File: src/rtl/spi_sram_pkg.sv
// Shared constants and types for the SPI-to-SRAM transaction sequencer.
package spi_sram_pkg;

  localparam int unsigned CNT_W     = 4;
  localparam int unsigned BYTE_BITS = 8;

  localparam logic [7:0] OP_WRITE = 8'h02;
  localparam logic [7:0] OP_READ  = 8'h03;

  typedef enum logic [2:0] {
    ST_CMD,
    ST_ADDR,
    ST_DUMMY,
    ST_DATA,
    ST_DROP
  } state_e;

  typedef enum logic {
    OP_WR,
    OP_RD
  } op_e;

endpackage

File: src/rtl/spi_sram_seq_bit_cnt_ld.sv
// Loadable bit down-counter: load forces a full byte count, last flags the final bit.
module bit_cnt_ld
  import spi_sram_pkg::*;
(
  input  logic             clk,
  input  logic             rst_n,
  input  logic             load,
  input  logic             dec,
  output logic [CNT_W-1:0] cnt,
  output logic             last
);

  always_ff @(posedge clk or negedge rst_n) begin
    if (!rst_n) begin
      cnt <= CNT_W'(BYTE_BITS);
    end else if (load) begin
      cnt <= CNT_W'(BYTE_BITS);
    end else if (dec) begin
      cnt <= cnt - CNT_W'(1);
    end
  end

  assign last = (cnt == CNT_W'(1));

endmodule

File: src/rtl/spi_sram_seq.sv
// SPI-slave sequencer: decodes opcode/address/data bytes and drives single-cycle
// SRAM strobes; reads are prefetched one word ahead and shifted out on miso.
module spi_sram_seq
  import spi_sram_pkg::*;
#(
  parameter int unsigned ADDR_BITS = 8,
  parameter int unsigned DATA_BITS = 8
) (
  input  logic                 sck,
  input  logic                 rstN,
  input  logic                 csN,
  input  logic                 mosi,
  output logic                 miso,
  output logic [ADDR_BITS-1:0] sramAddr,
  output logic [DATA_BITS-1:0] sramWdata,
  output logic                 sramWe,
  output logic                 sramRe,
  input  logic [DATA_BITS-1:0] sramRdata,
  output logic                 busy,
  output logic                 cmdErr
);

  state_e               state, state_nxt;
  op_e                  op, op_nxt;
  logic [7:0]           rx_sh, rx_sh_nxt, rx_byte;
  logic [DATA_BITS-1:0] tx_sh, tx_sh_nxt, wdata_nxt;
  logic [ADDR_BITS-1:0] addr_reg, addr_nxt, sram_addr_nxt;
  logic                 miso_nxt, we_nxt, re_nxt, err_nxt;
  logic [CNT_W-1:0]     cnt;
  logic                 last, first_bit, cnt_load, cnt_dec;

  assign rx_byte   = {rx_sh[6:0], mosi};
  assign first_bit = (cnt == CNT_W'(BYTE_BITS));
  // Reload on every state change and after each completed byte so bursts keep framing.
  assign cnt_load  = csN || (state_nxt != state) || last;
  assign cnt_dec   = !csN;
  assign busy      = (state != ST_CMD) || (cnt != CNT_W'(BYTE_BITS));

  bit_cnt_ld u_bit_cnt (
    .clk  (sck),
    .rst_n(rstN),
    .load (cnt_load),
    .dec  (cnt_dec),
    .cnt  (cnt),
    .last (last)
  );

  always_ff @(posedge sck or negedge rstN) begin
    if (!rstN) begin
      state     <= ST_CMD;
      op        <= OP_WR;
      rx_sh     <= '0;
      tx_sh     <= '0;
      addr_reg  <= '0;
      miso      <= 1'b0;
      sramAddr  <= '0;
      sramWdata <= '0;
      sramWe    <= 1'b0;
      sramRe    <= 1'b0;
      cmdErr    <= 1'b0;
    end else begin
      state     <= state_nxt;
      op        <= op_nxt;
      rx_sh     <= rx_sh_nxt;
      tx_sh     <= tx_sh_nxt;
      addr_reg  <= addr_nxt;
      miso      <= miso_nxt;
      sramAddr  <= sram_addr_nxt;
      sramWdata <= wdata_nxt;
      sramWe    <= we_nxt;
      sramRe    <= re_nxt;
      cmdErr    <= err_nxt;
    end
  end

  // Next-state and next-register decode; chip-select release overrides everything.
  always_comb begin
    state_nxt     = state;
    op_nxt        = op;
    rx_sh_nxt     = rx_sh;
    tx_sh_nxt     = tx_sh;
    addr_nxt      = addr_reg;
    miso_nxt      = miso;
    sram_addr_nxt = sramAddr;
    wdata_nxt     = sramWdata;
    we_nxt        = 1'b0;
    re_nxt        = 1'b0;
    err_nxt       = 1'b0;

    if (csN) begin
      state_nxt = ST_CMD;
      miso_nxt  = 1'b0;
    end else begin
      rx_sh_nxt = rx_byte;
      unique case (state)
        ST_CMD: begin
          if (last) begin
            if (rx_byte == OP_WRITE) begin
              op_nxt    = OP_WR;
              state_nxt = ST_ADDR;
            end else if (rx_byte == OP_READ) begin
              op_nxt    = OP_RD;
              state_nxt = ST_ADDR;
            end else begin
              err_nxt   = 1'b1;
              state_nxt = ST_DROP;
            end
          end
        end
        ST_ADDR: begin
          if (last) begin
            addr_nxt = ADDR_BITS'(rx_byte);
            if (op == OP_RD) begin
              sram_addr_nxt = ADDR_BITS'(rx_byte);
              re_nxt        = 1'b1;
              state_nxt     = ST_DUMMY;
            end else begin
              state_nxt = ST_DATA;
            end
          end
        end
        ST_DUMMY: begin
          if (last) begin
            tx_sh_nxt = sramRdata;
            miso_nxt  = sramRdata[DATA_BITS-1];
            state_nxt = ST_DATA;
          end
        end
        ST_DATA: begin
          if (op == OP_WR) begin
            if (last) begin
              sram_addr_nxt = addr_reg;
              wdata_nxt     = DATA_BITS'(rx_byte);
              we_nxt        = 1'b1;
              addr_nxt      = addr_reg + ADDR_BITS'(1);
            end
          end else if (last) begin
            tx_sh_nxt = sramRdata;
            miso_nxt  = sramRdata[DATA_BITS-1];
          end else begin
            tx_sh_nxt = {tx_sh[DATA_BITS-2:0], 1'b0};
            miso_nxt  = tx_sh[DATA_BITS-2];
            // Prefetch the next word so it is ready for the reload at the byte's last bit.
            if (first_bit) begin
              addr_nxt      = addr_reg + ADDR_BITS'(1);
              sram_addr_nxt = addr_reg + ADDR_BITS'(1);
              re_nxt        = 1'b1;
            end
          end
        end
        ST_DROP: begin
          state_nxt = ST_DROP;
        end
        default: state_nxt = ST_CMD;
      endcase
    end
  end

endmodule

File: config.mk
export PLATFORM = asap7
export DESIGN_NAME = spi_sram_seq
export DESIGN_NICKNAME = d
export VERILOG_FILES = /design/src/rtl/spi_sram_pkg.sv /design/src/rtl/spi_sram_seq_bit_cnt_ld.sv /design/src/rtl/spi_sram_seq.sv
export SDC_FILE = /design/constraint.sdc
export NUM_CORES = 1
export LEC_CHECK = 0
export BUFFER_PORTS_ARGS = -buffer_cell BUFx2_ASAP7_75t_R
export CAP_MARGIN = 30
export CORE_AREA = 1 1 9.6 9.8
export CORNER = WC
export CTS_CLUSTER_DIAMETER = 8
export DETAILED_ROUTE_END_ITERATION = 10
export DIE_AREA = 0 0 10.6 10.8
export HOLD_SLACK_MARGIN = 8.0
export PLACE_DENSITY = 0.79
export REMOVE_ABC_BUFFERS = 1
export SLEW_MARGIN = 20
export SYNTH_ARGS = -nofsm -noshare
export SYNTH_HDL_FRONTEND = slang
export SYNTH_SLANG_ARGS = --single-unit
File: constraint.sdc
# times in ps, capacitances in fF
create_clock -name sck -period 550 [get_ports sck]
set_input_delay 110 -clock sck [delete_from_list [all_inputs] [get_ports sck]]
set_output_delay 110 -clock sck [all_outputs]
set_load 1 [all_outputs]
==> results of run 1 <==
==> final cells by class <==
type | instances | area, sq um
clock buffers | 5 | 0.365
clock inverters | 3 | 0.306
fillers | 426 | 25.8
inverters | 49 | 2.16
multi-input cells | 188 | 19.2
flip-flops and latches | 50 | 19.0
well taps | 64 | 1.87
tie cells | 50 | 2.19
repair buffers | 39 | 2.90
==> synth_stat cells <==
master	count
DFFASRHQNx1_ASAP7_75t_R	50
INVx1_ASAP7_75t_R	48
OA21x2_ASAP7_75t_R	31
NAND2x1_ASAP7_75t_R	27
OR3x1_ASAP7_75t_R	20
AO21x1_ASAP7_75t_R	19
AOI21x1_ASAP7_75t_R	15
AND2x2_ASAP7_75t_R	11
AND3x1_ASAP7_75t_R	11
OA211x2_ASAP7_75t_R	10
BUFx2_ASAP7_75t_R	9
OAI21x1_ASAP7_75t_R	8
AND4x1_ASAP7_75t_R	7
BUFx3_ASAP7_75t_R	5
NOR2x1_ASAP7_75t_R	5
OAI22x1_ASAP7_75t_R	4
OR4x1_ASAP7_75t_R	4
XNOR2x2_ASAP7_75t_R	4
BUFx6f_ASAP7_75t_R	3
OR5x1_ASAP7_75t_R	3
AO31x2_ASAP7_75t_R	2
OR2x2_ASAP7_75t_R	2
OR4x2_ASAP7_75t_R	2
AOI211x1_ASAP7_75t_R	1
BUFx4f_ASAP7_75t_R	1
INVx2_ASAP7_75t_R	1
OA22x2_ASAP7_75t_R	1
TIEHIx1_ASAP7_75t_R	1
XOR2x2_ASAP7_75t_R	1
==> cells by family after synthesis <==
group,count (synthesis)
buf+inv,67
xor+xnor,5
flops,50
compound gates,91
simple gates,92
other cells,1
==> layer usage <==
metal | vias to the layer above | share of wire [%]
M7 | - | 0
M4 | 20 | 8.6
M5 | 0 | 3.2
M1 | 1128 | -
M2 | 1569 | 35
M6 | 0 | 0
M3 | 155 | 53
==> worst max-delay path, stage by stage (launching register included) <==
cell,delay (ps)
DFFASRHQNx1_ASAP7_75t_R,132
INVx1_ASAP7_75t_R,49
AND3x1_ASAP7_75t_R,61
NAND2x1_ASAP7_75t_R,20
BUFx2_ASAP7_75t_R,32
==> worst min path at each step <==
stage,end
after global placement,tx_sh[3]$_DFFE_PN0P_
after floorplan,u_bit_cnt.cnt[3]$_DFF_PN1_
final,rx_sh[2]$_DFFE_PN0N_
after global routing,sramAddr[1]$_DFFE_PN0P_
after CTS,rx_sh[2]$_DFFE_PN0N_
after detailed placement,tx_sh[4]$_DFFE_PN0P_
==> power by group <==
group / leakage, nW / switching, mW / internal [mW]
clock network: 10.0 / 0.0295 / 0.0105
registers: 125 / 0.00609 / 0.0701
logic: 315 / 0.0144 / 0.0138
==> per-stage QoR <==
stage,util [%],std cells
floorplan,-,337
global placement,64.1,440
detailed placement,64.1,440
CTS,65.0,448
global route,65.0,448
finish,65.0,448
==> results.sh, run 1 <==
export IMPL_run_status="finished clean"
export IMPL_max_slew_margin_pct=49.4
export IMPL_grt_busiest_layer="M3"
export IMPL_timing_setup_critical_path_class="flip-flop to output pin"
export IMPL_critPathLaunch="u_bit_cnt.cnt[3]$_DFF_PN1_"
export IMPL_post_cts_setup_buffer_count=0
export IMPL_setup_viol=0
export IMPL_detail_route_first_pass_iterations=3
export IMPL_clock_skew_final_ps=12.9
export IMPL_grt_pass1_wl_um=1190
export IMPL_cts_sinks=50
export IMPL_final_antenna_net_count=0
export IMPL_grt_pass1_vias=2674
export IMPL_cts_repair_resize_count=0
export IMPL_final_critical_path_required_period_ps=493
export IMPL_synth_warning_count=1
export IMPL_timing_final_crit_share_pct=89.6
export IMPL_simple_logic_cell_fraction_of_the_synthesized_area_pct=19.9
export IMPL_global_route_usage_m4_pct=2.25
export IMPL_synth_comb_area_leader="compound AO/OA/AOI/OAI gates"
export IMPL_critPathMaxFanout=5
export IMPL_final_area_sq_um=47.9
export IMPL_antenna_cells_inserted=0
export IMPL_grt_m3_usage_pct=17.9
export IMPL_regToRegSetupSlack_ps=67
export IMPL_gp_congestion=0.554
export IMPL_synthXorXnorAreaFrac_pct=1.91
export IMPL_route_final_wire_length_um=720
export IMPL_synth_compound_area_share_pct=23.9
export IMPL_grt_m2_usage_pct=16.5
export IMPL_drv_slew=0
export IMPL_critical_path_endpoint_type="output pin"
export IMPL_insertion_delay_ps=91
export IMPL_synthCells=306
export IMPL_clk_pin_slew_worst_paths_ps=81
export IMPL_hold_fails_final_rpt=0
export IMPL_die_area_sq_um=114
export IMPL_yosysSeqAreaShare_pct=45.1
export IMPL_drv_max_cap_violation_count=0
export IMPL_post_route_drc_count=0
export IMPL_totalPowerFinal_uw=145
export IMPL_synth_largest_area_cell="DFFASRHQNx1_ASAP7_75t_R"
export IMPL_final_net_count=395
export IMPL_ctsHoldBuffers=0
export IMPL_postSynthRegisterBits=50
export IMPL_pre_cts_slack_ps=80.4
export IMPL_hold_class="primary input to asynchronous set/reset pin"
export IMPL_synth_top_area_share_pct=45.1
export IMPL_synth_cell_area_sq_um=42.0
export IMPL_setup_total_negative_slack_ps=0
export IMPL_area_of_the_core_sq_um=73.7
export IMPL_largest_cells_by_area_after_synthesis="DFFASRHQNx1_ASAP7_75t_R, OA21x2_ASAP7_75t_R, NAND2x1_ASAP7_75t_R"
export IMPL_drt_wirelength_per_cell_um=1.61
export IMPL_area_delta_synth_final_pct=14.1
export IMPL_tritoncts="built"
export IMPL_routedLengthm2_um=249
export IMPL_finalHoldWorstSlack_ps=30.6
export IMPL_power_density_nw_per_um2=3020
export IMPL_r2r_cells=6
export IMPL_most_common_layout_cells="DFFASRHQNx1_ASAP7_75t_R, TIEHIx1_ASAP7_75t_R, INVx1_ASAP7_75t_R"
export IMPL_boundaryPins=33
export IMPL_timing_rr_start="state[1]$_DFF_PN0_"
export IMPL_placement_cell_area_sq_um=47.3
export IMPL_grt_start_max_net_pins=29
export IMPL_m4_length_um=62
export IMPL_max_clock_freq_mhz=2030
export IMPL_netlist_cell_type_count=29
export IMPL_placement_io_buffers=32
export IMPL_critical_path_arrival_ps=383
export IMPL_critPathLaunchType="flip-flop"
export IMPL_post_route_worst_setup_slack_ps=57.0
export IMPL_clock_tree_root_cell="BUFx2_ASAP7_75t_R"
export IMPL_layout_drive_gt1_share_pct=29.2
export IMPL_m3WireLength_um=385
export IMPL_detailed_placer_s_ending_hpwl_um=528
export IMPL_post_synth_fa_ha_maj_area_fraction_pct=0
export IMPL_grt_overflow_total=0
export IMPL_cts_buffers=5
export IMPL_die_h_um=10.8
export IMPL_synthesis_area_per_instance_sq_um=0.137
export IMPL_std_cell_rows=32
export IMPL_floorplan_initialDensity_pct=57.0
export IMPL_worst_ir_drop_vdd_uv=1160
export IMPL_cp_required_ps=440
export IMPL_total_leakage_power_nw=450
export IMPL_cts_htree_levels=2
export IMPL_cts_buffer_depth=2
export IMPL_post_drt_via_cell_ratio=6.41
export IMPL_crit_end="busy"
export IMPL_max_slew_worst_pin_slew_ps=162
export IMPL_fp_dieW_um=10.6
export IMPL_unrepaired_setup_endpoints_after_global_routing="no"
export IMPL_regToRegEndpoint="sramAddr[7]$_DFFE_PN0P_"
export IMPL_drt_iter0_drc=37
export IMPL_track_usage_pct=7.98
export IMPL_num_vias=2872
Power figures use the tool's default switching activity.
==> inputs of run 2 (changes only) <==
Settings changed: REMOVE_ABC_BUFFERS 1 to unset.
==> run 2 against run 1 <==
Register-to-register slack got worse by 2 ps; clock-buffer cell count up 3; routed wire length grew 0.69%; final cell count grew 1.1%; die area unchanged; worst hold slack improved by 0.81 ps; clock power up 12%; global-route usage rose by 0.068 points; sequential power decreased by 0.5%; sequential share of layout area down 0.38 points; critical endpoint is now addr_reg[4]$_DFFE_PN0P_; largest cell class unchanged.
==> results.sh, run 2 (same netlist as run 1, synthesis figures left out) <==
export IMPL_gp_congestion=0.555
export IMPL_max_slew_worst_pin_slew_ps=184
export IMPL_critical_path_arrival_ps=536
export IMPL_max_slew_margin_pct=42.5
export IMPL_clock_tree_root_cell="BUFx2_ASAP7_75t_R"
export IMPL_critPathMaxFanout=11
export IMPL_regToRegEndpoint="addr_reg[4]$_DFFE_PN0P_"
export IMPL_grt_pass1_vias=2737
export IMPL_hold_class="primary input to asynchronous set/reset pin"
export IMPL_area_delta_synth_final_pct=15.2
export IMPL_critPathLaunchType="flip-flop"
export IMPL_post_route_worst_setup_slack_ps=65.0
export IMPL_max_clock_freq_mhz=2060
export IMPL_worst_path_cell_trace="NAND2x1 > OR5x1 > AO21x1 > BUFx2 > AOI21x1 > OAI22x1"
export IMPL_timing_setup_critical_path_class="flip-flop to flip-flop"
export IMPL_drt_iter0_drc=44
export IMPL_cts_htree_levels=2
export IMPL_setup_total_negative_slack_ps=0
export IMPL_timing_final_crit_share_pct=88.2
export IMPL_placement_io_buffers=32
export IMPL_unrepaired_setup_endpoints_after_global_routing="no"
export IMPL_final_antenna_net_count=0
export IMPL_drt_wirelength_per_cell_um=1.60
export IMPL_grt_start_max_net_pins=33
export IMPL_drv_max_cap_violation_count=0
export IMPL_critical_path_endpoint_type="flip-flop"
export IMPL_path_depth=6
export IMPL_clock_skew_final_ps=10.1
export IMPL_ctsHoldBuffers=0
export IMPL_layout_drive_gt1_share_pct=30.1
export IMPL_timing_rr_start="u_bit_cnt.cnt[1]$_DFF_PN0_"
export IMPL_clk_pin_slew_worst_paths_ps=65
export IMPL_dp_cells=445
export IMPL_detailed_placer_s_ending_hpwl_um=537
export IMPL_std_cell_rows=32
export IMPL_final_cell_count_no_fill=453
export IMPL_r2r_cells=6
export IMPL_antenna_cells_inserted=0
export IMPL_die_area_sq_um=114
export IMPL_final_net_count=400
export IMPL_die_h_um=10.8
export IMPL_cp_required_ps=601
export IMPL_most_common_layout_cells="DFFASRHQNx1_ASAP7_75t_R, TIEHIx1_ASAP7_75t_R, BUFx2_ASAP7_75t_R"
export IMPL_power_density_nw_per_um2=3090
export IMPL_drv_slew=0
export IMPL_area_of_the_core_sq_um=73.7
export IMPL_track_usage_pct=8.05
export IMPL_critical_path_cell_with_the_highest_stage_delay="DFFASRHQNx1_ASAP7_75t_R"
export IMPL_regToRegSetupSlack_ps=65
export IMPL_insertion_delay_ps=84
export IMPL_hold_fails_final_rpt=0
export IMPL_grt_pass1_wl_um=1200
export IMPL_route_final_wire_length_um=725
export IMPL_fp_dieW_um=10.6
export IMPL_cts_buffer_depth=2
export IMPL_detail_route_first_pass_iterations=3
export IMPL_cp_slowest_stage_delay_ps=131
export IMPL_worst_ir_drop_vdd_uv=905
export IMPL_run_status="finished clean"
export IMPL_post_drt_via_cell_ratio=6.52
export IMPL_setup_viol=0
export IMPL_post_route_drc_count=0
export IMPL_post_cts_setup_buffer_count=0
export IMPL_cp_num_buf_inv=1
export IMPL_total_leakage_power_nw=460
export IMPL_cts_repair_resize_count=0
export IMPL_grt_overflow_total=0
export IMPL_final_critical_path_required_period_ps=485
export IMPL_tritoncts="built"
export IMPL_num_vias=2954
export IMPL_cts_sinks=50
export IMPL_boundaryPins=33
export IMPL_pre_cts_slack_ps=81.5
export IMPL_critical_path_top_delay_family="compound AO/OA/AOI/OAI gates"
export IMPL_floorplan_initialDensity_pct=57.0
export IMPL_cts_buffers=5
run 2: per-layer routing:
metal  global-route usage (%)  share of wire, %  routed length, um
M5                       2.23               2.6                 19
M2                       17.5                36                261
M6                          0                 0                  0
M4                       1.93               8.4                 61
M3                       17.5                53                383
M7                          0                 0                  0
run 2: power by group:
part           internal (mW)  switching [mW]
Clock                 0.0195          0.0254
Sequential            0.0701         0.00571
Combinational         0.0139          0.0147
Total                  0.103          0.0458
run 2: per-stage QoR:
stage	util, %	total power [mW]	hold WS (ps)	area (sq um)
2_1_floorplan	-	0.0998	67.2	44.1
3_3_place_gp	64.6	0.106	81.3	47.6
3_5_place_dp	64.6	0.107	83.4	47.6
4_1_cts	65.7	0.150	31.6	48.4
5_1_grt	65.7	0.154	29.4	48.4
6_report	65.7	0.150	31.4	48.4
run 2: layout make-up:
cell class	instances	area (sq um)
clock buffer	8	0.816
fill	428	25.3
inverter	49	2.16
multi-input combinational	188	19.2
sequential	50	19.0
tap	64	1.87
tie	50	2.19
timing repair buffer	44	3.22
run 2: worst max path at each step:
stage / to / from
5_1_grt: addr_reg[4]$_DFFE_PN0P_ / u_bit_cnt.cnt[1]$_DFF_PN0_
3_3_place_gp: sramAddr[7]$_DFFE_PN0P_ / state[1]$_DFF_PN0_
4_1_cts: addr_reg[4]$_DFFE_PN0P_ / u_bit_cnt.cnt[1]$_DFF_PN0_
6_report: addr_reg[4]$_DFFE_PN0P_ / u_bit_cnt.cnt[1]$_DFF_PN0_
2_1_floorplan: addr_reg[7]$_DFFE_PN0P_ / addr_reg[0]$_DFFE_PN0P_
3_5_place_dp: addr_reg[4]$_DFFE_PN0P_ / u_bit_cnt.cnt[1]$_DFF_PN0_
==> inputs of run 3 (changes only) <==
Settings changed: ABC_AREA set to 1, CAP_MARGIN 30 to 25, CORE_AREA 1 1 9.6 9.8 to 1 1 10.2 10.4, DIE_AREA 0 0 10.6 10.8 to 0 0 11.2 11.4, PLACE_DENSITY 0.79 to 0.76.
Clock period 550 ps to 440 ps, I/O delays scaled along.
==> run 3 against run 2 <==
Sequential power increased by 32%; area after synthesis up 5.1%; worst setup slack worse by 60 ps; synthesized cell count rose by 0.98%; clock power rose by 26%; die area increased by 12%; routed wire length fell by 3.3%; combinational power is 130% higher; highest routed layer unchanged.
==> results.sh, run 3 <==
export IMPL_run_status="finished clean"
export IMPL_netlist_cell_type_count=36
export IMPL_synthesis_area_per_instance_sq_um=0.143
export IMPL_totalPowerFinal_uw=223
export IMPL_max_slew_worst_pin_slew_ps=163
export IMPL_dp_cells=458
export IMPL_grt_pass1_vias=2697
export IMPL_detail_route_first_pass_iterations=3
export IMPL_cts_sinks=50
export IMPL_drt_iter0_drc=47
export IMPL_max_slew_margin_pct=49.0
export IMPL_drv_slew=0
export IMPL_grt_overflow_total=0
export IMPL_area_delta_synth_final_pct=18.3
export IMPL_critical_path_arrival_ps=347
export IMPL_synth_cell_area_sq_um=44.2
export IMPL_postSynth_topFlopCell="DFFASRHQNx1_ASAP7_75t_R"
export IMPL_finalHoldWorstSlack_ps=14.6
export IMPL_track_usage_pct=7.18
export IMPL_postSynthRegisterBits=50
export IMPL_final_net_count=423
export IMPL_synth_warning_count=1
export IMPL_timing_setup_critical_path_class="flip-flop to output pin"
export IMPL_layout_drive_gt1_share_pct=31.1
export IMPL_cts_buffer_depth=2
export IMPL_synthCells=309
export IMPL_final_antenna_net_count=0
export IMPL_yosysSeqAreaShare_pct=42.9
export IMPL_num_vias=2850
export IMPL_synth_top_area_share_pct=42.9
export IMPL_final_cell_count_no_fill=480
export IMPL_clock_skew_final_ps=10.1
export IMPL_grt_start_max_net_pins=29
export IMPL_cp_required_ps=352
export IMPL_post_drt_via_cell_ratio=5.94
export IMPL_largest_cells_by_area_after_synthesis="DFFASRHQNx1_ASAP7_75t_R, OAI21x1_ASAP7_75t_R, NOR2x1_ASAP7_75t_R"
export IMPL_final_critical_path_required_period_ps=435
export IMPL_floorplan_initialDensity_pct=52.7
export IMPL_std_cell_rows=34
export IMPL_setup_total_negative_slack_ps=0
export IMPL_critical_path_endpoint_type="output pin"
export IMPL_layout_cells_most_common="BUFx2_ASAP7_75t_R"
export IMPL_fp_dieW_um=11.2
export IMPL_max_clock_freq_mhz=2300
export IMPL_hold_fails_final_rpt=0
export IMPL_cts_buffers=5
export IMPL_total_leakage_power_nw=536
export IMPL_critPathLaunchType="flip-flop"
export IMPL_final_core_utilization_pct=62.3
export IMPL_placement_io_buffers=32
export IMPL_area_of_the_core_sq_um=83.8
export IMPL_power_density_nw_per_um2=4280
export IMPL_hold_class="primary input to flip-flop"
export IMPL_timing_final_crit_share_pct=98.9
export IMPL_clk_pin_slew_worst_paths_ps=77
export IMPL_async_flop_share_pct=100
export IMPL_tritoncts="built"
export IMPL_detailed_placer_s_ending_hpwl_um=534
export IMPL_worstHoldPathCells=3
export IMPL_synth_largest_area_cell="DFFASRHQNx1_ASAP7_75t_R"
export IMPL_most_common_layout_cells="BUFx2_ASAP7_75t_R, DFFASRHQNx1_ASAP7_75t_R, TIEHIx1_ASAP7_75t_R"
export IMPL_cts_htree_levels=2
export IMPL_critPathMaxFanout=3
export IMPL_grt_pass1_wl_um=1230
export IMPL_post_route_drc_count=0
export IMPL_setup_viol=0
export IMPL_boundaryPins=33
export IMPL_worst_ir_drop_vdd_uv=1560
export IMPL_drv_max_cap_violation_count=0
export IMPL_antenna_cells_inserted=0
export IMPL_route_final_wire_length_um=701
export IMPL_r2r_cells=9
export IMPL_synth_most_common_cell="DFFASRHQNx1_ASAP7_75t_R"
export IMPL_clock_tree_root_cell="BUFx2_ASAP7_75t_R"
export IMPL_gp_congestion=0.557
export IMPL_drt_wirelength_per_cell_um=1.46
export IMPL_die_area_sq_um=128
export IMPL_unrepaired_setup_endpoints_after_global_routing="yes"
export IMPL_synthTopCellsByCount="DFFASRHQNx1_ASAP7_75t_R, INVx1_ASAP7_75t_R, OAI21x1_ASAP7_75t_R, NOR2x1_ASAP7_75t_R, AO21x1_ASAP7_75t_R"
export IMPL_insertion_delay_ps=89
export IMPL_die_h_um=11.4
-- run 3: critical path, cell delays in order, from the launching register on --
cell	delay (ps)
DFFASRHQNx1_ASAP7_75t_R	121
NAND2x2_ASAP7_75t_R	36
NOR2x2_ASAP7_75t_R	23
AND2x4_ASAP7_75t_R	35
NAND2x2_ASAP7_75t_R	15
BUFx3_ASAP7_75t_R	26
-- run 3: routing by layer --
metal	vias to the layer above	track usage (%)	wire, um
M6	0	0	0
M5	0	1.94	15
M7	-	0	0
M2	1573	16.9	286
M3	113	14.1	346
M1	1144	-	-
M4	20	2.29	52
-- run 3: final timing paths --
check / start / end / slack (ps)
max in group asynchronous: rstN / op$_DFFE_PN0P_ / 262
worst max register to register: u_bit_cnt.cnt[1]$_DFF_PN0_ / sramWdata[1]$_DFFE_PN0P_ / 14
worst min register to register: sramAddr[0]$_DFFE_PN0P_ / sramAddr[0]$_DFFE_PN0P_ / 92
worst min-delay path: sramRdata[0] / tx_sh[0]$_DFFE_PN0P_ / 15
worst max-delay path: u_bit_cnt.cnt[0]$_DFF_PN0_ / busy / 5
min in group asynchronous: rstN / tx_sh[1]$_DFFE_PN0P_ / 29
-- run 3: stage by stage --
| stage | setup WS (ps) | instance area (sq um) |
|---|---|---|
| finish | 4.78 | 52.2 |
| global route | -13.3 | 52.2 |
| CTS | 0.257 | 51.7 |
| detailed placement | 15.8 | 49.9 |
| global placement | 23.6 | 49.9 |
| floorplan | 54.8 | 46.3 |
-- run 3: cells by family after synthesis --
group | count (synthesis) | synth area share, %
AOI/OAI and AO/OA | 100 | 24.2
and+or+nand+nor | 92 | 21.6
xor gates and xnor gates | 4 | 1.45
buffers and inverters | 62 | 9.67
other | 1 | 0.0990
DFF | 50 | 42.9
-- run 3: cell type report --
type                            instances  area (sq um)
Clock buffer                            6         0.569
Clock inverter                          2         0.437
Tie cell                               50          2.19
Sequential cell                        50          19.0
Multi-Input combinational cell        196          21.1
Inverter                               47          2.35
Fill cell                             439          31.6
Tap cell                               68          1.98
Timing Repair Buffer                   61          4.68
-- run 3: what timing repair did --
action / 4_1_cts / 5_1_grt
setup endpoints to repair: 2 / 12
endpoints found under the hold margin: 6 / 1
setup buffers: 9 / 5
gates resized for setup: 6 / 3
hold buffers: 1 / 1
pin swaps: 2 / 2
-- run 3: where the power goes --
part	switching (mW)	total, mW	internal (mW)	leakage, nW
sequential	0.00849	0.100	0.0919	122
combinational	0.0352	0.0663	0.0306	401
clock	0.0368	0.0567	0.0199	13.0
total	0.0805	0.223	0.142	536
